The PDK used here is IHP SG13G2 with a modified .lib file: the timing, capacitance and power values were changed, while the .lef, .gds and wire RC files are unchanged. All results below are for the modified .lib, and differ from what the original PDK gives.

$ cat config.mk
export PLATFORM = ihp-sg13g2
export DESIGN_NAME = freq_gate_ctrl
export DESIGN_NICKNAME = d
export VERILOG_FILES = /design/src/rtl/freq_gate_ctrl.sv
export SDC_FILE = /design/constraint.sdc
export NUM_CORES = 1
export LEC_CHECK = 0
export BUFFER_PORTS_ARGS = -buffer_cell sg13g2_buf_1
export CAP_MARGIN = 20
export CORE_MARGIN = 20
export CORE_UTILIZATION = 56
export CTS_BUF_LIST = sg13g2_buf_4
export CTS_CLUSTER_SIZE = 6
export DETAILED_ROUTE_END_ITERATION = 10
export LIB_FILES = /design/modified/sg13g2_stdcell_typ_1p20V_25C.lib
export PLACE_DENSITY = 0.78
export SLEW_MARGIN = 20
export SYNTH_ARGS = -nofsm -noshare
export SYNTH_HDL_FRONTEND = slang
export SYNTH_SLANG_ARGS = --single-unit
$ cat constraint.sdc
create_clock -name clock -period 1.6 [get_ports clock]
set_clock_uncertainty 0.15 [all_clocks]
set_input_delay 0.48 -clock clock [delete_from_list [all_inputs] [get_ports clock]]
set_output_delay 0.48 -clock clock [all_outputs]
set_load 0.02 [all_outputs]
$ cat src/rtl/freq_gate_ctrl.sv
// Gate-window sequencer for a TTL frequency meter: conditions the input, times
// the gate for the selected range and strobes clear/count/latch to the decade chain.
module freq_gate_ctrl #(
  parameter int unsigned TICKS_PER_MS = 50000,
  parameter int unsigned GATE_W       = 32
) (
  input  logic       clock,
  input  logic       clear_n,
  input  logic       run,
  input  logic [1:0] range_sel,
  input  logic       sig_in,
  input  logic       carry_top,
  output logic       cnt_clear,
  output logic       cnt_en,
  output logic       latch,
  output logic       overflow,
  output logic [1:0] range_act,
  output logic       busy
);

  localparam int unsigned G_R0 = TICKS_PER_MS * 10;
  localparam int unsigned G_R1 = TICKS_PER_MS * 100;
  localparam int unsigned G_R2 = TICKS_PER_MS * 1000;
  localparam int unsigned G_R3 = TICKS_PER_MS * 10000;

  localparam logic [GATE_W-1:0] LOAD_R0 = GATE_W'(G_R0 - 1);
  localparam logic [GATE_W-1:0] LOAD_R1 = GATE_W'(G_R1 - 1);
  localparam logic [GATE_W-1:0] LOAD_R2 = GATE_W'(G_R2 - 1);
  localparam logic [GATE_W-1:0] LOAD_R3 = GATE_W'(G_R3 - 1);

  typedef enum logic [2:0] {
    S_IDLE   = 3'd0,
    S_CLEAR  = 3'd1,
    S_GATE   = 3'd2,
    S_SETTLE = 3'd3,
    S_LATCH  = 3'd4
  } state_t;

  state_t            state_q, state_d;
  logic [GATE_W-1:0] gate_cnt_q, gate_cnt_d;
  logic [1:0]        range_q, range_d;
  logic              ovf_acc_q, ovf_acc_d;
  logic              overflow_q, overflow_d;
  logic              s1_q, s2_q, s3_q;
  logic              sig_edge_c;
  logic [GATE_W-1:0] gate_load_c;

  // s1/s2 form the synchroniser, s3 is the history flop for edge detection
  assign sig_edge_c = s2_q & ~s3_q;

  always_comb begin
    gate_load_c = LOAD_R0;
    case (range_sel)
      2'd0:    gate_load_c = LOAD_R0;
      2'd1:    gate_load_c = LOAD_R1;
      2'd2:    gate_load_c = LOAD_R2;
      default: gate_load_c = LOAD_R3;
    endcase
  end

  always_ff @(posedge clock) begin
    if (!clear_n) begin
      state_q    <= S_IDLE;
      gate_cnt_q <= '0;
      range_q    <= '0;
      ovf_acc_q  <= 1'b0;
      overflow_q <= 1'b0;
      s1_q       <= 1'b0;
      s2_q       <= 1'b0;
      s3_q       <= 1'b0;
    end else begin
      state_q    <= state_d;
      gate_cnt_q <= gate_cnt_d;
      range_q    <= range_d;
      ovf_acc_q  <= ovf_acc_d;
      overflow_q <= overflow_d;
      s1_q       <= sig_in;
      s2_q       <= s1_q;
      s3_q       <= s2_q;
    end
  end

  always_comb begin
    state_d    = state_q;
    gate_cnt_d = gate_cnt_q;
    range_d    = range_q;
    ovf_acc_d  = ovf_acc_q;
    overflow_d = overflow_q;
    case (state_q)
      S_IDLE: begin
        if (run) state_d = S_CLEAR;
      end
      S_CLEAR: begin
        range_d    = range_sel;
        gate_cnt_d = gate_load_c;
        ovf_acc_d  = 1'b0;
        state_d    = S_GATE;
      end
      S_GATE: begin
        if (carry_top) ovf_acc_d = 1'b1;
        if (gate_cnt_q == '0) begin
          state_d = S_SETTLE;
        end else begin
          gate_cnt_d = gate_cnt_q - GATE_W'(1);
        end
      end
      S_SETTLE: begin
        state_d = S_LATCH;
      end
      S_LATCH: begin
        overflow_d = ovf_acc_q;
        state_d    = run ? S_CLEAR : S_IDLE;
      end
      default: begin
        state_d = S_IDLE;
      end
    endcase
  end

  // Strobes decode straight from the state register; cnt_en also gates on the flop-derived edge
  assign cnt_clear = (state_q == S_CLEAR);
  assign cnt_en    = (state_q == S_GATE) & sig_edge_c;
  assign latch     = (state_q == S_LATCH);
  assign busy      = (state_q != S_IDLE);
  assign overflow  = overflow_q;
  assign range_act = range_q;

endmodule

$ cat ihp-sg13g2_excerpts/config.mk
# Some lines of ihp-sg13g2/config.mk
# The design's config.mk overrides what is set with ?=.
export DONT_USE_CELLS += \
sg13g2_lgcp_1 \
sg13g2_sighold \
sg13g2_slgcp_1 \
sg13g2_dfrbp_2
export CORE_MARGIN ?= 17.5
export PLACE_DENSITY ?= 0.65
export MIN_ROUTING_LAYER    ?= Metal2
export MAX_ROUTING_LAYER    ?= Metal5
$ cat ihp-sg13g2_excerpts/tech.lef
# Some lines of ihp-sg13g2/lef/sg13g2_tech.lef
LAYER Metal2
  TYPE ROUTING ;
  DIRECTION VERTICAL ;
  PITCH 0.48 ;
  WIDTH 0.20 ;
END Metal2
LAYER Metal3
  TYPE ROUTING ;
  DIRECTION HORIZONTAL ;
  PITCH 0.42 ;
  WIDTH 0.20 ;
END Metal3
LAYER Metal4
  TYPE ROUTING ;
  DIRECTION VERTICAL ;
  PITCH 0.48 ;
  WIDTH 0.20 ;
END Metal4
LAYER Metal5
  TYPE ROUTING ;
  DIRECTION HORIZONTAL ;
  PITCH 0.42 ;
  WIDTH 0.20 ;
END Metal5
# Some lines of ihp-sg13g2/lef/sg13g2_stdcell.lef
SITE CoreSite
  CLASS CORE ;
  SIZE 0.48 BY 3.78 ;
END CoreSite
$ cat ihp-sg13g2_excerpts/setRC.tcl
# Some lines of ihp-sg13g2/setRC.tcl
# kohm/um and pF/um, for estimates until the routed wires are extracted.
set_layer_rc -layer Metal2 -resistance 2.53519E-03 -capacitance 1.69121E-04
set_layer_rc -layer Metal3 -resistance 1.54329E-03 -capacitance 1.82832E-04
set_layer_rc -layer Metal4 -resistance 6.31424E-04 -capacitance 1.66454E-04
set_layer_rc -layer Metal5 -resistance 6.84051E-04 -capacitance 8.57431E-05
set_wire_rc -signal -resistance 2.07259E-03 -capacitance 1.73072E-04
set_wire_rc -clock -resistance 2.48603E-03 -capacitance 1.44812E-04
$ cat ihp-sg13g2_excerpts/modified/cells.lib
/* modified .lib (not the original values) */
/* Excerpt of the modified library that the flow read. Cells: for some kinds of gate, the type with
   the most total area after synthesis of run 1. Some cells of the worst setup path after layout of
   run 1 are included. Some of that path's arcs have their delay table, with only the index points
   near the path's slews and loads. The other tables are samples, cut to their first index points.
   Everything else is left out. */
/* /design/modified/sg13g2_stdcell_typ_1p20V_25C.lib (modified) */
library (sg13g2_stdcell_typ_1p20V_25C) {
  delay_model : table_lookup;
  capacitive_load_unit (1,pf);
  leakage_power_unit : "1pW";
  time_unit : "1ns";
  voltage_unit : "1V";
  nom_voltage : 1.2;
  power_lut_template (POWER_7x7ds1) {
    variable_1 : input_transition_time;
    variable_2 : total_output_net_capacitance;
  }
  lu_table_template (TIMING_DELAY_7x7ds1) {
    variable_1 : input_net_transition;
    variable_2 : total_output_net_capacitance;
  }
  power_lut_template (passive_POWER_7x1ds1) {
    variable_1 : input_transition_time;
  }
  cell (sg13g2_a21oi_1) {
    area : 9.072;
    cell_leakage_power : 87.0025;
    pin (Y) {
      direction : "output";
      function : "!((A1*A2)+B1)";
      timing () {
        related_pin : "A1";
        timing_sense : negative_unate;
        timing_type : combinational;
        cell_rise (TIMING_DELAY_7x7ds1) {
          index_1 ("0.0186, 0.0966");
          index_2 ("0.001, 0.0234, 0.039");
          values ( \
            "0.0520703, 0.19836, 0.298297", \
            "0.0806391, 0.23439, 0.334797" \
          );
        }
      }
      internal_power () {
        related_pin : "B1";
        rise_power (POWER_7x7ds1) {
          index_1 ("0.0186, 0.0966, 0.174");
          index_2 ("0.001, 0.0234, 0.039");
          values ( \
            "0.00392451, 0.00470753, 0.0046353", \
            "0.00382049, 0.00427202, 0.00435607", \
            "0.00408998, 0.00413805, 0.00424218" \
          );
        }
      }
    }
    pin (A1) {
      direction : "input";
      capacitance : 0.00283308;
    }
    pin (A2) {
      direction : "input";
      capacitance : 0.00286652;
    }
    pin (B1) {
      direction : "input";
      capacitance : 0.00270559;
    }
  }
  cell (sg13g2_and2_1) {
    area : 9.072;
    cell_leakage_power : 143.114;
    pin (X) {
      direction : "output";
      function : "(A*B)";
      timing () {
        related_pin : "A";
        timing_sense : positive_unate;
        timing_type : combinational;
        cell_rise (TIMING_DELAY_7x7ds1) {
          index_1 ("0.0186, 0.0966, 0.174");
          index_2 ("0.001, 0.0234, 0.039");
          values ( \
            "0.0888387, 0.18101, 0.239572", \
            "0.131973, 0.225448, 0.283908", \
            "0.160279, 0.254861, 0.313624" \
          );
        }
      }
    }
    pin (A) {
      direction : "input";
      capacitance : 0.00300022;
    }
    pin (B) {
      direction : "input";
      capacitance : 0.00299262;
    }
  }
  cell (sg13g2_buf_1) {
    area : 7.2576;
    cell_leakage_power : 116.936;
    pin (X) {
      direction : "output";
      function : "A";
      timing () {
        related_pin : "A";
        timing_sense : positive_unate;
        timing_type : combinational;
        cell_rise (TIMING_DELAY_7x7ds1) {
          index_1 ("0.0966, 0.174, 0.3294");
          index_2 ("0.001, 0.0234");
          values ( \
            "0.100399, 0.180566", \
            "0.125583, 0.206643", \
            "0.160819, 0.245272" \
          );
        }
      }
    }
    pin (A) {
      direction : "input";
      capacitance : 0.00185598;
    }
  }
  cell (sg13g2_dfrbpq_1) {
    area : 48.9888;
    cell_leakage_power : 362.466;
    pin (Q) {
      direction : "output";
      function : "IQ";
      timing () {
        related_pin : "CLK";
        timing_sense : non_unate;
        timing_type : rising_edge;
        cell_fall (TIMING_DELAY_7x7ds1) {
          index_1 ("0.0186, 0.0966, 0.174");
          index_2 ("0.001, 0.0234");
          values ( \
            "0.145028, 0.196571", \
            "0.18038, 0.232042", \
            "0.204146, 0.255781" \
          );
        }
      }
    }
    pin (CLK) {
      direction : "input";
      capacitance : 0.00243732;
      internal_power () {
        rise_power (passive_POWER_7x1ds1) {
          index_1 ("0.0186, 0.0966");
          values ( \
            "0.0195528, 0.0188691" \
          );
        }
      }
    }
    pin (D) {
      direction : "input";
      capacitance : 0.00124927;
    }
    pin (RESET_B) {
      direction : "input";
      capacitance : 0.00447626;
    }
    ff (IQ,IQN) {
      clear : "RESET_B'";
      clocked_on : "CLK";
      next_state : "D";
    }
  }
  cell (sg13g2_inv_1) {
    area : 5.4432;
    cell_leakage_power : 69.3035;
    pin (Y) {
      direction : "output";
      function : "!(A)";
      timing () {
        related_pin : "A";
        timing_sense : negative_unate;
        timing_type : combinational;
        cell_rise (TIMING_DELAY_7x7ds1) {
          index_1 ("0.0186, 0.0966, 0.174");
          index_2 ("0.001, 0.0234, 0.039");
          values ( \
            "0.0199478, 0.08235, 0.124293", \
            "0.0386384, 0.123558, 0.167172", \
            "0.0479755, 0.156199, 0.2049" \
          );
        }
      }
    }
    pin (A) {
      direction : "input";
      capacitance : 0.00252336;
    }
  }
  cell (sg13g2_mux2_1) {
    area : 18.144;
    cell_leakage_power : 174.901;
    pin (X) {
      direction : "output";
      function : "(!S*A0)+(S*A1)";
      timing () {
        related_pin : "A0";
        timing_sense : positive_unate;
        timing_type : combinational;
        cell_rise (TIMING_DELAY_7x7ds1) {
          index_1 ("0.0186, 0.0966, 0.174");
          index_2 ("0.001, 0.0234, 0.039");
          values ( \
            "0.115088, 0.217964, 0.282628", \
            "0.166823, 0.270183, 0.334988", \
            "0.202027, 0.306689, 0.371702" \
          );
        }
      }
    }
    pin (A0) {
      direction : "input";
      capacitance : 0.00300299;
    }
    pin (A1) {
      direction : "input";
      capacitance : 0.00311538;
    }
    pin (S) {
      direction : "input";
      capacitance : 0.00545433;
    }
  }
  cell (sg13g2_nand2_1) {
    area : 7.2576;
    cell_leakage_power : 69.0588;
    pin (Y) {
      direction : "output";
      function : "!(A*B)";
    }
    pin (A) {
      direction : "input";
      capacitance : 0.00271277;
    }
    pin (B) {
      direction : "input";
      capacitance : 0.00279943;
    }
  }
  cell (sg13g2_nand4_1) {
    area : 10.8864;
    pin (Y) {
      direction : "output";
      function : "!(A*B*C*D)";
      timing () {
        related_pin : "D";
        timing_sense : negative_unate;
        timing_type : combinational;
        cell_fall (TIMING_DELAY_7x7ds1) {
          index_1 ("0.0186, 0.0966");
          index_2 ("0.001, 0.0234");
          values ( \
            "0.0804676, 0.253063", \
            "0.10553, 0.281285" \
          );
        }
      }
    }
    pin (A) {
      direction : "input";
      capacitance : 0.00269877;
    }
    pin (B) {
      direction : "input";
      capacitance : 0.00282972;
    }
    pin (C) {
      direction : "input";
      capacitance : 0.00284733;
    }
    pin (D) {
      direction : "input";
      capacitance : 0.00281938;
    }
  }
  cell (sg13g2_nor2_1) {
    area : 7.2576;
    cell_leakage_power : 75.4604;
    pin (Y) {
      direction : "output";
      function : "!(A+B)";
    }
    pin (A) {
      direction : "input";
      capacitance : 0.00261498;
    }
    pin (B) {
      direction : "input";
      capacitance : 0.00251039;
    }
  }
  cell (sg13g2_nor3_2) {
    area : 16.3296;
    pin (Y) {
      direction : "output";
      function : "!(A+B+C)";
      timing () {
        related_pin : "B";
        timing_sense : negative_unate;
        timing_type : combinational;
        cell_rise (TIMING_DELAY_7x7ds1) {
          index_1 ("0.0186, 0.0966");
          index_2 ("0.001, 0.0468");
          values ( \
            "0.078284, 0.325968", \
            "0.107985, 0.36117" \
          );
        }
        cell_fall (TIMING_DELAY_7x7ds1) {
          index_1 ("0.0186, 0.0966");
          index_2 ("0.001, 0.0468, 0.078");
          values ( \
            "0.0314554, 0.0956357, 0.137652", \
            "0.0641451, 0.15235, 0.197347" \
          );
        }
      }
    }
    pin (A) {
      direction : "input";
      capacitance : 0.00495333;
    }
    pin (B) {
      direction : "input";
      capacitance : 0.00494655;
    }
    pin (C) {
      direction : "input";
      capacitance : 0.00479179;
    }
  }
  cell (sg13g2_nor4_2) {
    area : 21.7728;
    pin (Y) {
      direction : "output";
      function : "!(A+B+C+D)";
      timing () {
        related_pin : "C";
        timing_sense : negative_unate;
        timing_type : combinational;
        cell_rise (TIMING_DELAY_7x7ds1) {
          index_1 ("0.174, 0.3294, 0.6408");
          index_2 ("0.001, 0.0468");
          values ( \
            "0.158607, 0.50447", \
            "0.186227, 0.564019", \
            "0.222808, 0.671809" \
          );
        }
      }
    }
    pin (A) {
      direction : "input";
      capacitance : 0.00495264;
    }
    pin (B) {
      direction : "input";
      capacitance : 0.00491676;
    }
    pin (C) {
      direction : "input";
      capacitance : 0.00487797;
    }
    pin (D) {
      direction : "input";
      capacitance : 0.00475921;
    }
  }
  cell (sg13g2_o21ai_1) {
    area : 9.072;
    cell_leakage_power : 88.648;
    pin (Y) {
      direction : "output";
      function : "!((A1+A2)*B1)";
      timing () {
        related_pin : "A2";
        timing_sense : negative_unate;
        timing_type : combinational;
        cell_rise (TIMING_DELAY_7x7ds1) {
          index_1 ("0.0186, 0.0966");
          index_2 ("0.001, 0.0234, 0.039");
          values ( \
            "0.102931, 0.380801, 0.569775", \
            "0.154699, 0.443506, 0.6331" \
          );
        }
      }
      internal_power () {
        related_pin : "B1";
        rise_power (POWER_7x7ds1) {
          index_1 ("0.0186, 0.0966, 0.174");
          index_2 ("0.001, 0.0234");
          values ( \
            "0.00210589, 0.0027445", \
            "0.00191518, 0.002451", \
            "0.00209956, 0.00227113" \
          );
        }
      }
    }
    pin (A1) {
      direction : "input";
      capacitance : 0.00269724;
    }
    pin (A2) {
      direction : "input";
      capacitance : 0.00267248;
    }
    pin (B1) {
      direction : "input";
      capacitance : 0.0025677;
    }
  }
  cell (sg13g2_or2_1) {
    area : 9.072;
    cell_leakage_power : 163.151;
    pin (X) {
      direction : "output";
      function : "(A+B)";
      timing () {
        related_pin : "A";
        timing_sense : positive_unate;
        timing_type : combinational;
        cell_rise (TIMING_DELAY_7x7ds1) {
          index_1 ("0.0186, 0.0966, 0.174");
          index_2 ("0.001, 0.0234, 0.039");
          values ( \
            "0.076095, 0.16516, 0.223795", \
            "0.126266, 0.216038, 0.274744", \
            "0.158621, 0.249566, 0.308217" \
          );
        }
      }
    }
    pin (A) {
      direction : "input";
      capacitance : 0.00195031;
    }
    pin (B) {
      direction : "input";
      capacitance : 0.00181472;
    }
  }
  cell (sg13g2_tiehi) {
    area : 7.2576;
    cell_leakage_power : 42.9689;
    pin (L_HI) {
      direction : "output";
      function : "1";
    }
  }
  cell (sg13g2_xor2_1) {
    area : 14.5152;
    cell_leakage_power : 155.246;
    pin (X) {
      direction : "output";
      function : "(A^B)";
      timing () {
        related_pin : "A";
        timing_sense : non_unate;
        timing_type : combinational;
        cell_rise (TIMING_DELAY_7x7ds1) {
          index_1 ("0.0186, 0.0966");
          index_2 ("0.001, 0.0234, 0.039");
          values ( \
            "0.09866, 0.320321, 0.472135", \
            "0.146731, 0.375929, 0.528237" \
          );
        }
      }
    }
    pin (A) {
      direction : "input";
      capacitance : 0.00465367;
    }
    pin (B) {
      direction : "input";
      capacitance : 0.00415984;
    }
  }
}
Results with the modified .lib:
The excerpt's cells in the synthesized netlist of run 1

Cells by type:

| library cell     | number | area of all instances (um2) |
|---|---|---|
| dfrbpq_1         | 42     | 2057.5 |
| a21oi_1          | 31     | 281.2 |
| o21ai_1          | 31     | 281.2 |
| nand2_1          | 32     | 232.2 |
| nor2_1           | 32     | 232.2 |
| and2_1           | 12     | 108.9 |
| nand4_1          | 9      | 98.0 |
| buf_1            | 12     | 87.1 |
| inv_1            | 12     | 65.3 |
| nor3_2           | 3      | 49.0 |
| or2_1            | 5      | 45.4 |
| nor4_2           | 2      | 43.5 |
| mux2_1           | 2      | 36.3 |
| xor2_1           | 1      | 14.5 |
| tiehi            | 1      | 7.3 |
| other types (16) | 86     | 921.5 |
| total            | 313    | 4561.1 |

Slew, load and delay along the final worst setup path of run 1

Loads are pin plus wire capacitance. Wire resistance can move a delay away from a plain table lookup.

Path kind: flip-flop to flip-flop
Launch clock arrival: 0.2714 ns

Arcs:

| library cell | timing arc | transitions  | wire delay to the input (ns) | input transition (ns) | fanout | output load (pF) | arc delay (ns) | output arrival (ns) |
|---|---|---|---|---|---|---|---|---|
| dfrbpq_1     | CLK -> Q   | rise -> fall | 0.0000                       | 0.0526                | 2      | 0.0099           | 0.1809         | 0.4523 |
| nor3_2       | B -> Y     | fall -> rise | 0.0001                       | 0.0368                | 2      | 0.0171           | 0.1726         | 0.6250 |
| buf_1        | A -> X     | rise -> rise | 0.0003                       | 0.1674                | 3      | 0.0152           | 0.1747         | 0.8000 |
| nand4_1      | D -> Y     | rise -> fall | 0.0002                       | 0.0877                | 3      | 0.0188           | 0.2421         | 1.0424 |
| nor4_2       | C -> Y     | fall -> rise | 0.0002                       | 0.2466                | 2      | 0.0130           | 0.2663         | 1.3090 |
| buf_1        | A -> X     | rise -> rise | 0.0002                       | 0.2236                | 1      | 0.0068           | 0.1582         | 1.4674 |
| nor3_2       | B -> Y     | rise -> fall | 0.0001                       | 0.0525                | 1      | 0.0071           | 0.0556         | 1.5231 |
| o21ai_1      | A2 -> Y    | fall -> rise | 0.0001                       | 0.0775                | 1      | 0.0114           | 0.2742         | 1.7974 |
| nor2_1       | B -> Y     | rise -> fall | 0.0002                       | 0.2577                | 1      | 0.0025           | 0.0850         | 1.8826 |

Arrival time: 1.8826 ns
Data required time: 1.6064 ns
Setup slack: -0.2762 ns

Results with the modified .lib:
==> tab_implementation.tex, run 1 <==
\begin{tabular}{lr}
\hline
Metric & Value \\
\hline
\multicolumn{2}{l}{\textbf{Power and ir drop}} \\
Cell leakage power & around 110 nW \\
Power density over the cells & approximately 630 nW/um\^{}2 \\
Worst IR drop on VDD & 10200 uV \\
\multicolumn{2}{l}{\textbf{Global route}} \\
First-pass GRT wire length & between 15000 and 20000 microns \\
Global route total overflow & 0 \\
Initial antenna violation count & 0 \\
Number of global-route vias before repair & a little under 3k \\
Total GRT Usage & 0.0920 \\
Maximum number of pins on one net before global-route repair & 9 \\
\multicolumn{2}{l}{\textbf{Timing}} \\
Setup-failing EPs final & 33 \\
Tmin final & around 1.9 ns \\
Headroom to the max-slew limit & 0.884 \\
Final Worst Setup Slack & -0.276 ns \\
Post-route clock period utilization & 1.17 \\
Count of final max-slew check failures & 0 \\
Setup TNS Final & -5.76 ns \\
RSZ-0062 raised after global routing & true \\
Achievable Freq & roughly 0.53 GHz \\
Transition time at the pin with the least slew margin & roughly 0.29 ns \\
Pins over their fanout limit & 0 \\
Count of endpoints failing hold in the final timing report & 0 \\
\multicolumn{2}{l}{\textbf{Die}} \\
Core outline area & between 7000 and 8000 sq um \\
Count of pins on the block boundary & 14 \\
Height of the die & $\sim$130 microns \\
N\_taps & 0 \\
Total die area & $\sim$17000 sq um \\
Die width & between 100 and 150 microns \\
Placement Rows & 23 \\
Starting density of the core & 0.585 \\
\multicolumn{2}{l}{\textbf{Synth}} \\
Dominant synthesized flop cell & dfrbpq\_1 \\
Average cell area after synthesis & $\sim$15 sq um \\
Area fraction of the dominant cell type after synthesis & 0.451 \\
Most frequent cell after synthesis & dfrbpq\_1 \\
Register area share after synthesis & 0.451 \\
Number of distinct library cell variants in the gate-level netlist after synthesis & 31 \\
Number of cells produced by synthesis & 313 \\
Synthesis warning total & 1 \\
Cell area after technology mapping & $\sim$4600 sq um \\
Flip-flop and latch count after synthesis & 42 \\
Top cells by area in the synthesized netlist & dfrbpq\_1, a21oi\_1, o21ai\_1 \\
Cell type contributing the most total cell area after synthesis & dfrbpq\_1 \\
Cell types with the highest counts after synthesis & dfrbpq\_1, nand2\_1, nor2\_1, a21oi\_1, o21ai\_1 \\
\multicolumn{2}{l}{\textbf{Worst setup path}} \\
Path type of the worst setup path & flip-flop to flip-flop \\
Nature of the critical path endpoint & flip-flop \\
Data arrival time of the critical path & 1.88 ns \\
Maximum fanout encountered on the critical timing path & 3 \\
Startpoint kind of the worst setup timing path & flip-flop \\
CP Data Required Time & around 1.6 ns \\
\multicolumn{2}{l}{\textbf{CTS}} \\
H-Tree Depth & 3 \\
Number of buffers inserted during clock tree synthesis & 9 \\
Clock transition time at the flip-flop clock pins of the worst setup and hold paths & approximately 0.05 ns \\
Later-pin clock latency in the skew report & around 0.28 ns \\
Number of sinks driven by the clock tree & 42 \\
Hold buffer count at cts & 0 \\
Clock tree from TritonCTS & done \\
Worst-case clock buffer depth & 2 \\
CTS Root Cell & buf\_4 \\
\multicolumn{2}{l}{\textbf{Placed design}} \\
Dpl hpwl & 8460 microns \\
Cell area after placement & approximately 5700 sq um \\
Port-buffer cells & 13 \\
Final Wtd Congestion & 0.470 \\
\multicolumn{2}{l}{\textbf{Finish}} \\
Layout area overhead & 40.6\% \\
Fraction of final layout cells sized beyond drive strength 1 & 0.168 \\
Inserted Diodes & 0 \\
Final core utilization & 0.822 \\
Post-route design area & 6410 sq um \\
Post-layout nets & slightly above 500 \\
\multicolumn{2}{l}{\textbf{Routing}} \\
Initial drt markers & 320 \\
Post-detailed-route via-to-cell ratio & about 6 \\
Number of DRC violations after detailed routing & 0 \\
Number of vias in the routed layout & 3053 \\
Post-route ant nets & 0 \\
Average wire per standard cell & about 23 microns \\
Number of iterations in the first detailed-routing pass & 4 \\
Aggregate routed wire length & 11800 microns \\
\multicolumn{2}{l}{\textbf{Hold path}} \\
Type of the tightest min-delay check & flip-flop to flip-flop \\
\multicolumn{2}{l}{\textbf{Run status}} \\
Run status & finished, violations left \\
Violations in the final reports & setup timing \\
\multicolumn{2}{l}{\textbf{Run}} \\
Number of violations of the max-capacitance limit & 0 \\
\hline
\end{tabular}
==> metal layers <==
metal | part of all wire | GRT usage | routed length (microns)
Metal5 | 0 | 0 | 0
Metal4 | 0.10 | 0.00854 | 1210
Metal3 | 0.39 | 0.128 | 4570
Metal2 | 0.51 | 0.249 | 5980
==> power breakdown <==
group	total, mW	internal (mW)	switching, mW
clock network	0.474	0.230	0.243
registers	2.74	2.71	0.0295
logic	0.853	0.413	0.440
total	4.06	3.35	0.713
==> final timing paths <==
kind / from / endpoint / slack [ns] / cells past startpoint
max: gate_cnt_q[9]$_SDFFE_PN0P_ / gate_cnt_q[3]$_SDFFE_PN0P_ / -0.28 / 8
min: s1_q$_SDFF_PN0_ / s2_q$_SDFF_PN0_ / 0.14 / 1
max reg2reg: gate_cnt_q[9]$_SDFFE_PN0P_ / gate_cnt_q[3]$_SDFFE_PN0P_ / -0.28 / 8
min reg2reg: s1_q$_SDFF_PN0_ / s2_q$_SDFF_PN0_ / 0.14 / 1
==> state kept, by name (all words and copies together) (netlist names) <==
name and count:
state_q 3, range_act 2, ovf_acc_q 1, s3_q 1, s1_q 1, overflow 1, s2_q 1, gate_cnt_q 32
==> cell type report <==
class | count | area, sq um
clock inverter | 7 | 38.1
multi-input combinational | 243 | 2490
tie | 42 | 305
clock buffer | 9 | 131
inverter | 12 | 68.9
sequential | 42 | 2060
timing repair buffer | 156 | 1320
fill | 290 | 1390
==> critical path, cell delays in order (launching register included) <==
cell and delay [ns]:
dfrbpq_1 0.18, nor3_2 0.17, buf_1 0.17, nand4_1 0.24
nor4_2 0.27, buf_1 0.16, nor3_2 0.06, o21ai_1 0.27
nor2_1 0.08
==> logic make-up after synthesis <==
logic type / after synthesis / share of synthesized area
muxes: 2 / 0.00796
AOI/OAI and AO/OA: 80 / 0.173
other: 1 / 0.00159
buffers and inverters: 27 / 0.0418
xor gates and xnor gates: 1 / 0.00318
and+or+nand+nor: 160 / 0.321
DFF: 42 / 0.451
==> repair_timing <==
item | CTS | global route
setup buffers | 18 | 12
setup endpoints to repair | 37 | 37
gates resized for setup | 26 | 35
pin swaps | 18 | 23
gates cloned | 0 | 0
==> stage by stage <==
step | hold WS, ns | total power, mW | setup slack [ns] | instances
finish | 0.135 | 4.06 | -0.276 | 511
global route | 0.139 | 4.18 | -0.334 | 511
CTS | 0.134 | 3.94 | -0.184 | 501
detailed placement | 0.117 | 3.44 | -0.293 | 467
global placement | 0.114 | 3.41 | -0.263 | 467
floorplan | 0.0938 | 3.17 | -0.0501 | 354
==> layout by cell type (no fill, tap or decap), types with 9 or more instances in the layout <==
cell type / instances
and2_1: 11
nor3_2: 11
a21oi_1: 23
nand2_1: 28
tiehi: 42
dfrbpq_1: 38
inv_1: 17
nand4_1: 9
buf_4: 10
buf_2: 25
nor3_1: 12
nand3_1: 11
o21ai_1: 31
nand2b_1: 9
nor2_1: 28
buf_1: 122
Note: power is estimated with default switching activity, not from simulation.
==> run 2: changes to the inputs <==
--- a/config.mk
+++ b/config.mk
@@ -7,6 +7,7 @@
 export LEC_CHECK = 0
 export BUFFER_PORTS_ARGS = -buffer_cell sg13g2_buf_1
 export CAP_MARGIN = 20
+export CORE_ASPECT_RATIO = 1.75
 export CORE_MARGIN = 20
 export CORE_UTILIZATION = 56
 export CTS_BUF_LIST = sg13g2_buf_4
Results with the modified .lib:
==> run 2 against run 1 <==
Compared with the run above:
- the run still ends with setup timing unresolved
- critical path type unchanged
- first-iteration DRC count up 7.2%
- clock-buffer cell count is the same
- setup slack gained 0.057 ns
- sequential power barely moved
==> tab_implementation.tex, run 2 (synthesis results as in run 1) <==
\begin{tabular}{lr}
\hline
Metric & Value \\
\hline
\multicolumn{2}{l}{\textbf{Global route}} \\
Total GRT Usage & 0.0901 (-0.00189) \\
Number of global-route vias before repair & 2787 (-5.4\%) \\
Global route total overflow & 0 (unchanged) \\
Global routing Metal2 resource utilization & 0.264 (+0.0156) \\
Top Usage Layer GRT & Metal2 \\
First-pass GRT wire length & 17300 microns (-3.8\%) \\
Metal4 routing resource usage after global routing & 0.00943 (+0.000892) \\
Initial antenna violation count & 0 (unchanged) \\
Global routing Metal3 resource utilization & 0.110 (-0.0183) \\
Maximum number of pins on one net before global-route repair & 9 (unchanged) \\
\multicolumn{2}{l}{\textbf{Worst setup path}} \\
Largest stage delay, worst path & 0.21 ns (-0.06 ns) \\
Worst flop-to-flop path startpoint & gate\_cnt\_q[7]\$\_SDFFE\_PN0P\_ \\
Path type of the worst setup path & flip-flop to flip-flop \\
Cells traversed along the worst timing path & nor3\_2, buf\_1, nand4\_1, buf\_2, o21ai\_1, a21oi\_1, o21ai\_1, o21ai\_1 \\
Startpoint kind of the worst setup timing path & flip-flop \\
Nature of the critical path endpoint & flip-flop \\
Worst path top cell family by delay & compound AO/OA/AOI/OAI gates \\
Maximum fanout encountered on the critical timing path & 3 (unchanged) \\
Reg-to-reg critical path endpoint & gate\_cnt\_q[17]\$\_SDFFE\_PN0P\_ \\
Worst Path Buf+Inv & 2 (unchanged) \\
Most used cell, CP & o21ai\_1 \\
Stages on worst setup path & 8 (unchanged) \\
Reg-to-reg slack, setup & -0.22 ns (+0.06 ns) \\
Slowest cell on the critical path & nor3\_2 \\
Data arrival time of the critical path & 1.82 ns (-0.06 ns) \\
Number of cells on the worst reg-to-reg path & 8 (unchanged) \\
CP Data Required Time & 1.60 ns (about the same) \\
\multicolumn{2}{l}{\textbf{Routing}} \\
Number of vias in the routed layout & 3188 (+4.4\%) \\
Number of iterations in the first detailed-routing pass & 5 (+1) \\
Aggregate routed wire length & 12300 microns (+4.2\%) \\
Initial drt markers & 343 (+7.2\%) \\
Routed length on Metal3 & 4090 microns (-11\%) \\
Average wire per standard cell & 24.3 microns (+5.7\%) \\
Number of DRC violations after detailed routing & 0 (unchanged) \\
Post-route ant nets & 0 (unchanged) \\
Post-detailed-route via-to-cell ratio & 6.33 (+5.9\%) \\
Metal4 wire length & 1870 microns (+55\%) \\
Routed length on Metal2 & 6290 microns (+5.1\%) \\
\multicolumn{2}{l}{\textbf{CTS}} \\
CTS Root Cell & buf\_4 \\
H-Tree Depth & 3 (unchanged) \\
Worst-case clock buffer depth & 2 (unchanged) \\
Number of buffers inserted during clock tree synthesis & 9 (unchanged) \\
Clock tree from TritonCTS & done \\
Number of sinks driven by the clock tree & 42 (unchanged) \\
Later-pin clock latency in the skew report & 0.28 ns (about the same) \\
Hold buffer count at cts & 0 (unchanged) \\
Clock transition time at the flip-flop clock pins of the worst setup and hold paths & 0.05 ns (about the same) \\
\multicolumn{2}{l}{\textbf{Timing}} \\
Pins over their fanout limit & 0 (unchanged) \\
Setup-failing EPs final & 35 (+6.1\%) \\
Final Worst Setup Slack & -0.219 ns (+0.0575 ns) \\
Transition time at the pin with the least slew margin & 0.318 ns (+0.0277 ns) \\
Count of endpoints failing hold in the final timing report & 0 (unchanged) \\
Achievable Freq & 0.550 GHz (+3.2\%) \\
RSZ-0062 raised after global routing & true \\
Tmin final & 1.82 ns (-0.0575 ns) \\
Count of final max-slew check failures & 0 (unchanged) \\
Headroom to the max-slew limit & 0.873 (-0.0111) \\
Post-route clock period utilization & 1.14 (-0.0359) \\
\multicolumn{2}{l}{\textbf{Finish}} \\
Top reg by flops & gate\_cnt\_q \\
Final core utilization & 0.839 (+0.0178) \\
FF+latch area & 2070 sq um (+0.18\%) \\
Inserted Diodes & 0 (unchanged) \\
Final Instance Count excl. Fillers & 504 (-1.4\%) \\
Layout area overhead & 41.2\% \\
Max FFs per register & 32 (unchanged) \\
Post-layout nets & 507 (-1.2\%) \\
Post-route design area & 6440 sq um (+0.48\%) \\
Fraction of final layout cells sized beyond drive strength 1 & 0.188 (+0.0202) \\
Most common cell after layout, fill and taps aside & buf\_1 \\
Multi-input logic area & 2520 sq um (+1.1\%) \\
Top library cells by usage in the layout, fill and taps aside & buf\_1, tiehi, dfrbpq\_1 \\
Filler cells & 297 (+2.4\%) \\
\multicolumn{2}{l}{\textbf{Die}} \\
Placement Rows & 30 (+30\%) \\
Core outline area & 7670 sq um (-1.7\%) \\
Starting density of the core & 0.594 (+0.00981) \\
Total die area & 17300 sq um (+1.7\%) \\
Die width & 108 microns (-17\%) \\
N\_taps & 0 (unchanged) \\
Count of pins on the block boundary & 14 (unchanged) \\
Height of the die & 159 microns (+22\%) \\
\multicolumn{2}{l}{\textbf{Hold path}} \\
Hold Crit Depth & 1 (unchanged) \\
Critical hold path startpoint & s1\_q\$\_SDFF\_PN0\_ \\
Type of the tightest min-delay check & flip-flop to flip-flop \\
End point of the most critical hold path & s2\_q\$\_SDFF\_PN0\_ \\
\multicolumn{2}{l}{\textbf{Run status}} \\
Violations in the final reports & setup timing \\
Run status & finished, violations left \\
\multicolumn{2}{l}{\textbf{Placed design}} \\
Dpl hpwl & 8240 microns (-2.6\%) \\
Final Wtd Congestion & 0.475 (+0.94\%) \\
Post-placement cell count & 466 (-0.21\%) \\
Port-buffer cells & 13 (unchanged) \\
Cell area after placement & 5690 sq um (-0.19\%) \\
\multicolumn{2}{l}{\textbf{Power and ir drop}} \\
Power density over the cells & 633 nW/um\^{}2 (-0.13\%) \\
Worst IR drop on VDD & 4630 uV (-55\%) \\
Power consumption & 4.08 mW (+0.35\%) \\
Cell leakage power & 102 nW (-7.4\%) \\
\multicolumn{2}{l}{\textbf{Run}} \\
Number of violations of the max-capacitance limit & 0 (unchanged) \\
\hline
\end{tabular}
## run 2: cell count changes in the layout (fill, tap and decap cells not counted), sizes merged
| cell | previous run | this run |
|---|---|---|
| buf | 165 | 159 |
| inv | 19 | 18 |
## run 2: layout make-up
type | count | share of cell area
clock buffers | 9 | 0.0203
multi-input cells | 243 | 0.391
flip-flops and latches | 42 | 0.321
tie cells | 42 | 0.0473
clock inverters | 6 | 0.00507
inverters | 12 | 0.0110
repair buffers | 150 | 0.205
## run 2: through the flow
stage	hold slack [ns]	worst slack (ns)	setup TNS, ns
global route	0.162	-0.307	-7.73
CTS	0.135	-0.112	-1.48
floorplan	0.0938	-0.0501	-0.0954
global placement	0.116	-0.306	-5.64
finish	0.143	-0.219	-4.88
detailed placement	0.120	-0.366	-6.30
## run 2: worst max-delay path by stage
stage,end,start
4_1_cts,gate_cnt_q[9]$_SDFFE_PN0P_,gate_cnt_q[1]$_SDFFE_PN0P_
6_report,gate_cnt_q[17]$_SDFFE_PN0P_,gate_cnt_q[7]$_SDFFE_PN0P_
2_1_floorplan,gate_cnt_q[25]$_SDFFE_PN0P_,gate_cnt_q[0]$_SDFFE_PN0P_
3_3_place_gp,gate_cnt_q[10]$_SDFFE_PN0P_,gate_cnt_q[15]$_SDFFE_PN0P_
3_5_place_dp,gate_cnt_q[10]$_SDFFE_PN0P_,gate_cnt_q[15]$_SDFFE_PN0P_
5_1_grt,gate_cnt_q[17]$_SDFFE_PN0P_,gate_cnt_q[6]$_SDFFE_PN0P_
## run 2: repair_timing
item / 4_1_cts / 5_1_grt
gates resized for setup: 30 / 45
setup buffers: 16 / 11
pin swaps: 29 / 27
setup endpoints to repair: 35 / 37
## run 2: routing by layer
layer   vias to the layer above  part of all wire
Metal4                        4              0.15
Metal3                      277              0.33
Metal2                     1416              0.51
Metal5                        -            0.0015
Metal1                     1491                 -
## run 2: power by group
group	switching (mW)	internal (mW)
combinational	0.457	0.429
sequential	0.0327	2.71
clock	0.222	0.227
total	0.711	3.37
==> run 3: changes to the inputs <==
--- a/config.mk
+++ b/config.mk
@@ -9,12 +9,11 @@
 export CAP_MARGIN = 20
 export CORE_ASPECT_RATIO = 1.75
 export CORE_MARGIN = 20
-export CORE_UTILIZATION = 56
-export CTS_BUF_LIST = sg13g2_buf_4
+export CORE_UTILIZATION = 55
 export CTS_CLUSTER_SIZE = 6
 export DETAILED_ROUTE_END_ITERATION = 10
 export LIB_FILES = /design/modified/sg13g2_stdcell_typ_1p20V_25C.lib
-export PLACE_DENSITY = 0.78
+export PLACE_DENSITY = 0.77
 export SLEW_MARGIN = 20
 export SYNTH_ARGS = -nofsm -noshare
 export SYNTH_HDL_FRONTEND = slang
Results with the modified .lib:
==> run 3 against run 2 <==
Compared with the run above:
- the flow still finishes with violations (setup timing)
- sequential share of layout area down 0.070 points
- non-clock buffer count is 9 higher
- sequential cell count is the same
- sequential power about the same
- worst hold slack worse by 0.016 ns
- cell count grew 1.8%
- via count shrank 0.35%
- critical path depth grew 1
- total power hardly changed
- largest power group unchanged
- highest routed layer unchanged
==> tab_implementation.tex, run 3 (synthesis results as in run 1) <==
\begin{tabular}{lr}
\hline
Metric & Value \\
\hline
\multicolumn{2}{l}{\textbf{Worst setup path}} \\
Worst Path Buf+Inv & 3 (+1) \\
Reg-to-reg critical path endpoint & gate\_cnt\_q[20]\$\_SDFFE\_PN0P\_ \\
Startpoint kind of the worst setup timing path & flip-flop \\
Nature of the critical path endpoint & flip-flop \\
Reg-to-reg slack, setup & -0.20 ns (+0.02 ns) \\
CP Data Required Time & 1.63 ns (+0.03 ns) \\
Number of cells on the worst reg-to-reg path & 9 (+1) \\
Stages on worst setup path & 9 (+1) \\
Largest stage delay, worst path & 0.25 ns (+0.04 ns) \\
Path type of the worst setup path & flip-flop to flip-flop \\
Launching element of the worst setup path & gate\_cnt\_q[13]\$\_SDFFE\_PN0P\_ \\
Cells traversed along the worst timing path & nor4\_2, nand4\_1, buf\_1, nor4\_2, nor2\_2, buf\_8, o21ai\_1, buf\_1, a21o\_1 \\
Worst path top cell family by delay & simple AND/OR/NAND/NOR gates \\
Worst flop-to-flop path startpoint & gate\_cnt\_q[13]\$\_SDFFE\_PN0P\_ \\
Maximum fanout encountered on the critical timing path & 5 (+2) \\
Slowest cell on the critical path & nor4\_2 \\
Data arrival time of the critical path & 1.83 ns (about the same) \\
End point of the critical path & gate\_cnt\_q[20]\$\_SDFFE\_PN0P\_ \\
\multicolumn{2}{l}{\textbf{Die}} \\
Total die area & 17500 sq um (+1.2\%) \\
Height of the die & 160 microns (+0.68\%) \\
Count of pins on the block boundary & 14 (unchanged) \\
Starting density of the core & 0.567 (-0.0272) \\
Die width & 109 microns (+0.57\%) \\
N\_taps & 0 (unchanged) \\
Core outline area & 8040 sq um (+4.8\%) \\
Placement Rows & 31 (+3.3\%) \\
\multicolumn{2}{l}{\textbf{Timing}} \\
Headroom to the max-slew limit & 0.896 (+0.0232) \\
Achievable Freq & 0.555 GHz (+0.98\%) \\
Count of endpoints failing hold in the final timing report & 0 (unchanged) \\
Tmin final & 1.80 ns (-0.0177 ns) \\
Setup-failing EPs final & 33 (-5.7\%) \\
Final Worst Setup Slack & -0.201 ns (+0.0177 ns) \\
Count of final max-slew check failures & 0 (unchanged) \\
Pins over their fanout limit & 0 (unchanged) \\
Post-route clock period utilization & 1.13 (-0.0111) \\
Worst Hold Slack & 0.126 ns (-0.0165 ns) \\
Transition time at the pin with the least slew margin & 0.260 ns (-0.0582 ns) \\
RSZ-0062 raised after global routing & true \\
\multicolumn{2}{l}{\textbf{Run}} \\
Number of violations of the max-capacitance limit & 0 (unchanged) \\
\multicolumn{2}{l}{\textbf{Finish}} \\
Most common cell after layout, fill and taps aside & buf\_1 \\
Top library cells by usage in the layout, fill and taps aside & buf\_1, tiehi, dfrbpq\_1 \\
FF+latch area & 2070 sq um (+0.18\%) \\
Filler cells & 333 (+12\%) \\
Max FFs per register & 32 (unchanged) \\
Inserted Diodes & 0 (unchanged) \\
Final Instance Count excl. Fillers & 513 (+1.8\%) \\
Fraction of final layout cells sized beyond drive strength 1 & 0.185 (-0.00331) \\
Top reg by flops & gate\_cnt\_q \\
Post-layout nets & 516 (+1.8\%) \\
Layout area overhead & 41.8\% \\
Multi-input logic area & 2510 sq um (-0.36\%) \\
\multicolumn{2}{l}{\textbf{Run status}} \\
Violations in the final reports & setup timing \\
Run status & finished, violations left \\
\multicolumn{2}{l}{\textbf{Placed design}} \\
Post-placement cell count & 463 (-0.64\%) \\
Worst slack at placement & -0.189 ns (+0.177 ns) \\
Port-buffer cells & 13 (unchanged) \\
Dpl hpwl & 8260 microns (+0.28\%) \\
Final Wtd Congestion & 0.486 (+2.5\%) \\
\multicolumn{2}{l}{\textbf{Routing}} \\
Number of DRC violations after detailed routing & 0 (unchanged) \\
Aggregate routed wire length & 11900 microns (-2.8\%) \\
Number of vias in the routed layout & 3177 (-0.35\%) \\
Average wire per standard cell & 23.2 microns (-4.5\%) \\
Post-route ant nets & 0 (unchanged) \\
Initial drt markers & 378 (+10\%) \\
Number of iterations in the first detailed-routing pass & 5 (unchanged) \\
Post-detailed-route via-to-cell ratio & 6.19 (-2.1\%) \\
\multicolumn{2}{l}{\textbf{Power and ir drop}} \\
Cell leakage power & 116 nW (+14\%) \\
Power density over the cells & 630 nW/um\^{}2 (-0.43\%) \\
Worst IR drop on VDD & 6180 uV (+33\%) \\
\multicolumn{2}{l}{\textbf{CTS}} \\
Clock transition time at the flip-flop clock pins of the worst setup and hold paths & 0.05 ns (about the same) \\
Worst-case clock buffer depth & 2 (unchanged) \\
Clock tree from TritonCTS & done \\
CTS Root Cell & buf\_4 \\
Number of sinks driven by the clock tree & 42 (unchanged) \\
H-Tree Depth & 3 (unchanged) \\
Number of buffers inserted during clock tree synthesis & 9 (unchanged) \\
Later-pin clock latency in the skew report & 0.29 ns (about the same) \\
\multicolumn{2}{l}{\textbf{Global route}} \\
Maximum number of pins on one net before global-route repair & 9 (unchanged) \\
Global route total overflow & 0 (unchanged) \\
Number of global-route vias before repair & 2801 (+0.50\%) \\
Initial antenna violation count & 0 (unchanged) \\
Total GRT Usage & 0.0917 (+0.00158) \\
First-pass GRT wire length & 17600 microns (+1.2\%) \\
\multicolumn{2}{l}{\textbf{Hold path}} \\
Type of the tightest min-delay check & flip-flop to flip-flop \\
Hold Crit Depth & 2 (+1) \\
\hline
\end{tabular}
run 3: cell types whose count changed in the layout (fill, tap and decap cells not counted), sizes merged:
cell  before  now
buf      159  168
run 3: layout make-up:
type                            instances  share of cell area
Multi-Input combinational cell        243               0.388
Tie cell                               42              0.0471
Timing Repair Buffer                  159               0.209
Inverter                               12              0.0109
Clock inverter                          6             0.00505
Sequential cell                        42               0.320
Clock buffer                            9              0.0202
run 3: power by group:
| part | internal, mW | total, mW | switching, mW |
|---|---|---|---|
| Sequential | 2.71 | 2.75 | 0.0346 |
| Clock | 0.226 | 0.457 | 0.231 |
| Combinational | 0.425 | 0.871 | 0.445 |
| Total | 3.36 | 4.08 | 0.711 |
run 3: routing by layer:
metal   up-vias  routed length (microns)  part of all wire  GRT usage
Metal4        2                     1670              0.14     0.0125
Metal2     1420                     6240              0.52      0.267
Metal1     1508                        -                 -          -
Metal5        -                       16            0.0013          0
Metal3      247                     4000              0.34      0.111
run 3: worst min-delay path by stage:
stage,start,to
after detailed placement,s2_q$_SDFF_PN0_,s3_q$_SDFF_PN0_
after CTS,s2_q$_SDFF_PN0_,s3_q$_SDFF_PN0_
after floorplan,gate_cnt_q[31]$_SDFFE_PN0P_,gate_cnt_q[31]$_SDFFE_PN0P_
after global routing,s1_q$_SDFF_PN0_,s2_q$_SDFF_PN0_
final,s2_q$_SDFF_PN0_,s3_q$_SDFF_PN0_
after global placement,s2_q$_SDFF_PN0_,s3_q$_SDFF_PN0_
run 3: repair_timing:
| item | CTS | global route |
|---|---|---|
| pin swaps | 29 | 28 |
| resized for setup | 36 | 40 |
| cloned | 0 | 0 |
| endpoints found under the hold margin | 0 | 0 |
| endpoints found under the setup margin | 33 | 37 |
| hold buffers | 0 | 0 |
| setup buffers | 23 | 18 |
run 3: worst register-to-register path, stage delays in order (launching register included):
cell      delay, ns
dfrbpq_2       0.19
nor4_2         0.25
nand4_1        0.18
buf_1          0.15
nor4_2         0.20
nor2_2         0.11
buf_8          0.12
o21ai_1        0.09
buf_1          0.14
a21o_1         0.12
run 3: through the flow:
stage               TNS (ns)  utilization  instance area [sq um]  total power [mW]
floorplan            -0.0954            -                   4870              3.17
global placement       -1.83        0.704                   5660              3.41
detailed placement     -2.44        0.704                   5660              3.42
CTS                    -1.45        0.763                   6140              3.94
global route           -7.75        0.804                   6470              4.19
finish                 -4.45        0.804                   6470              4.08
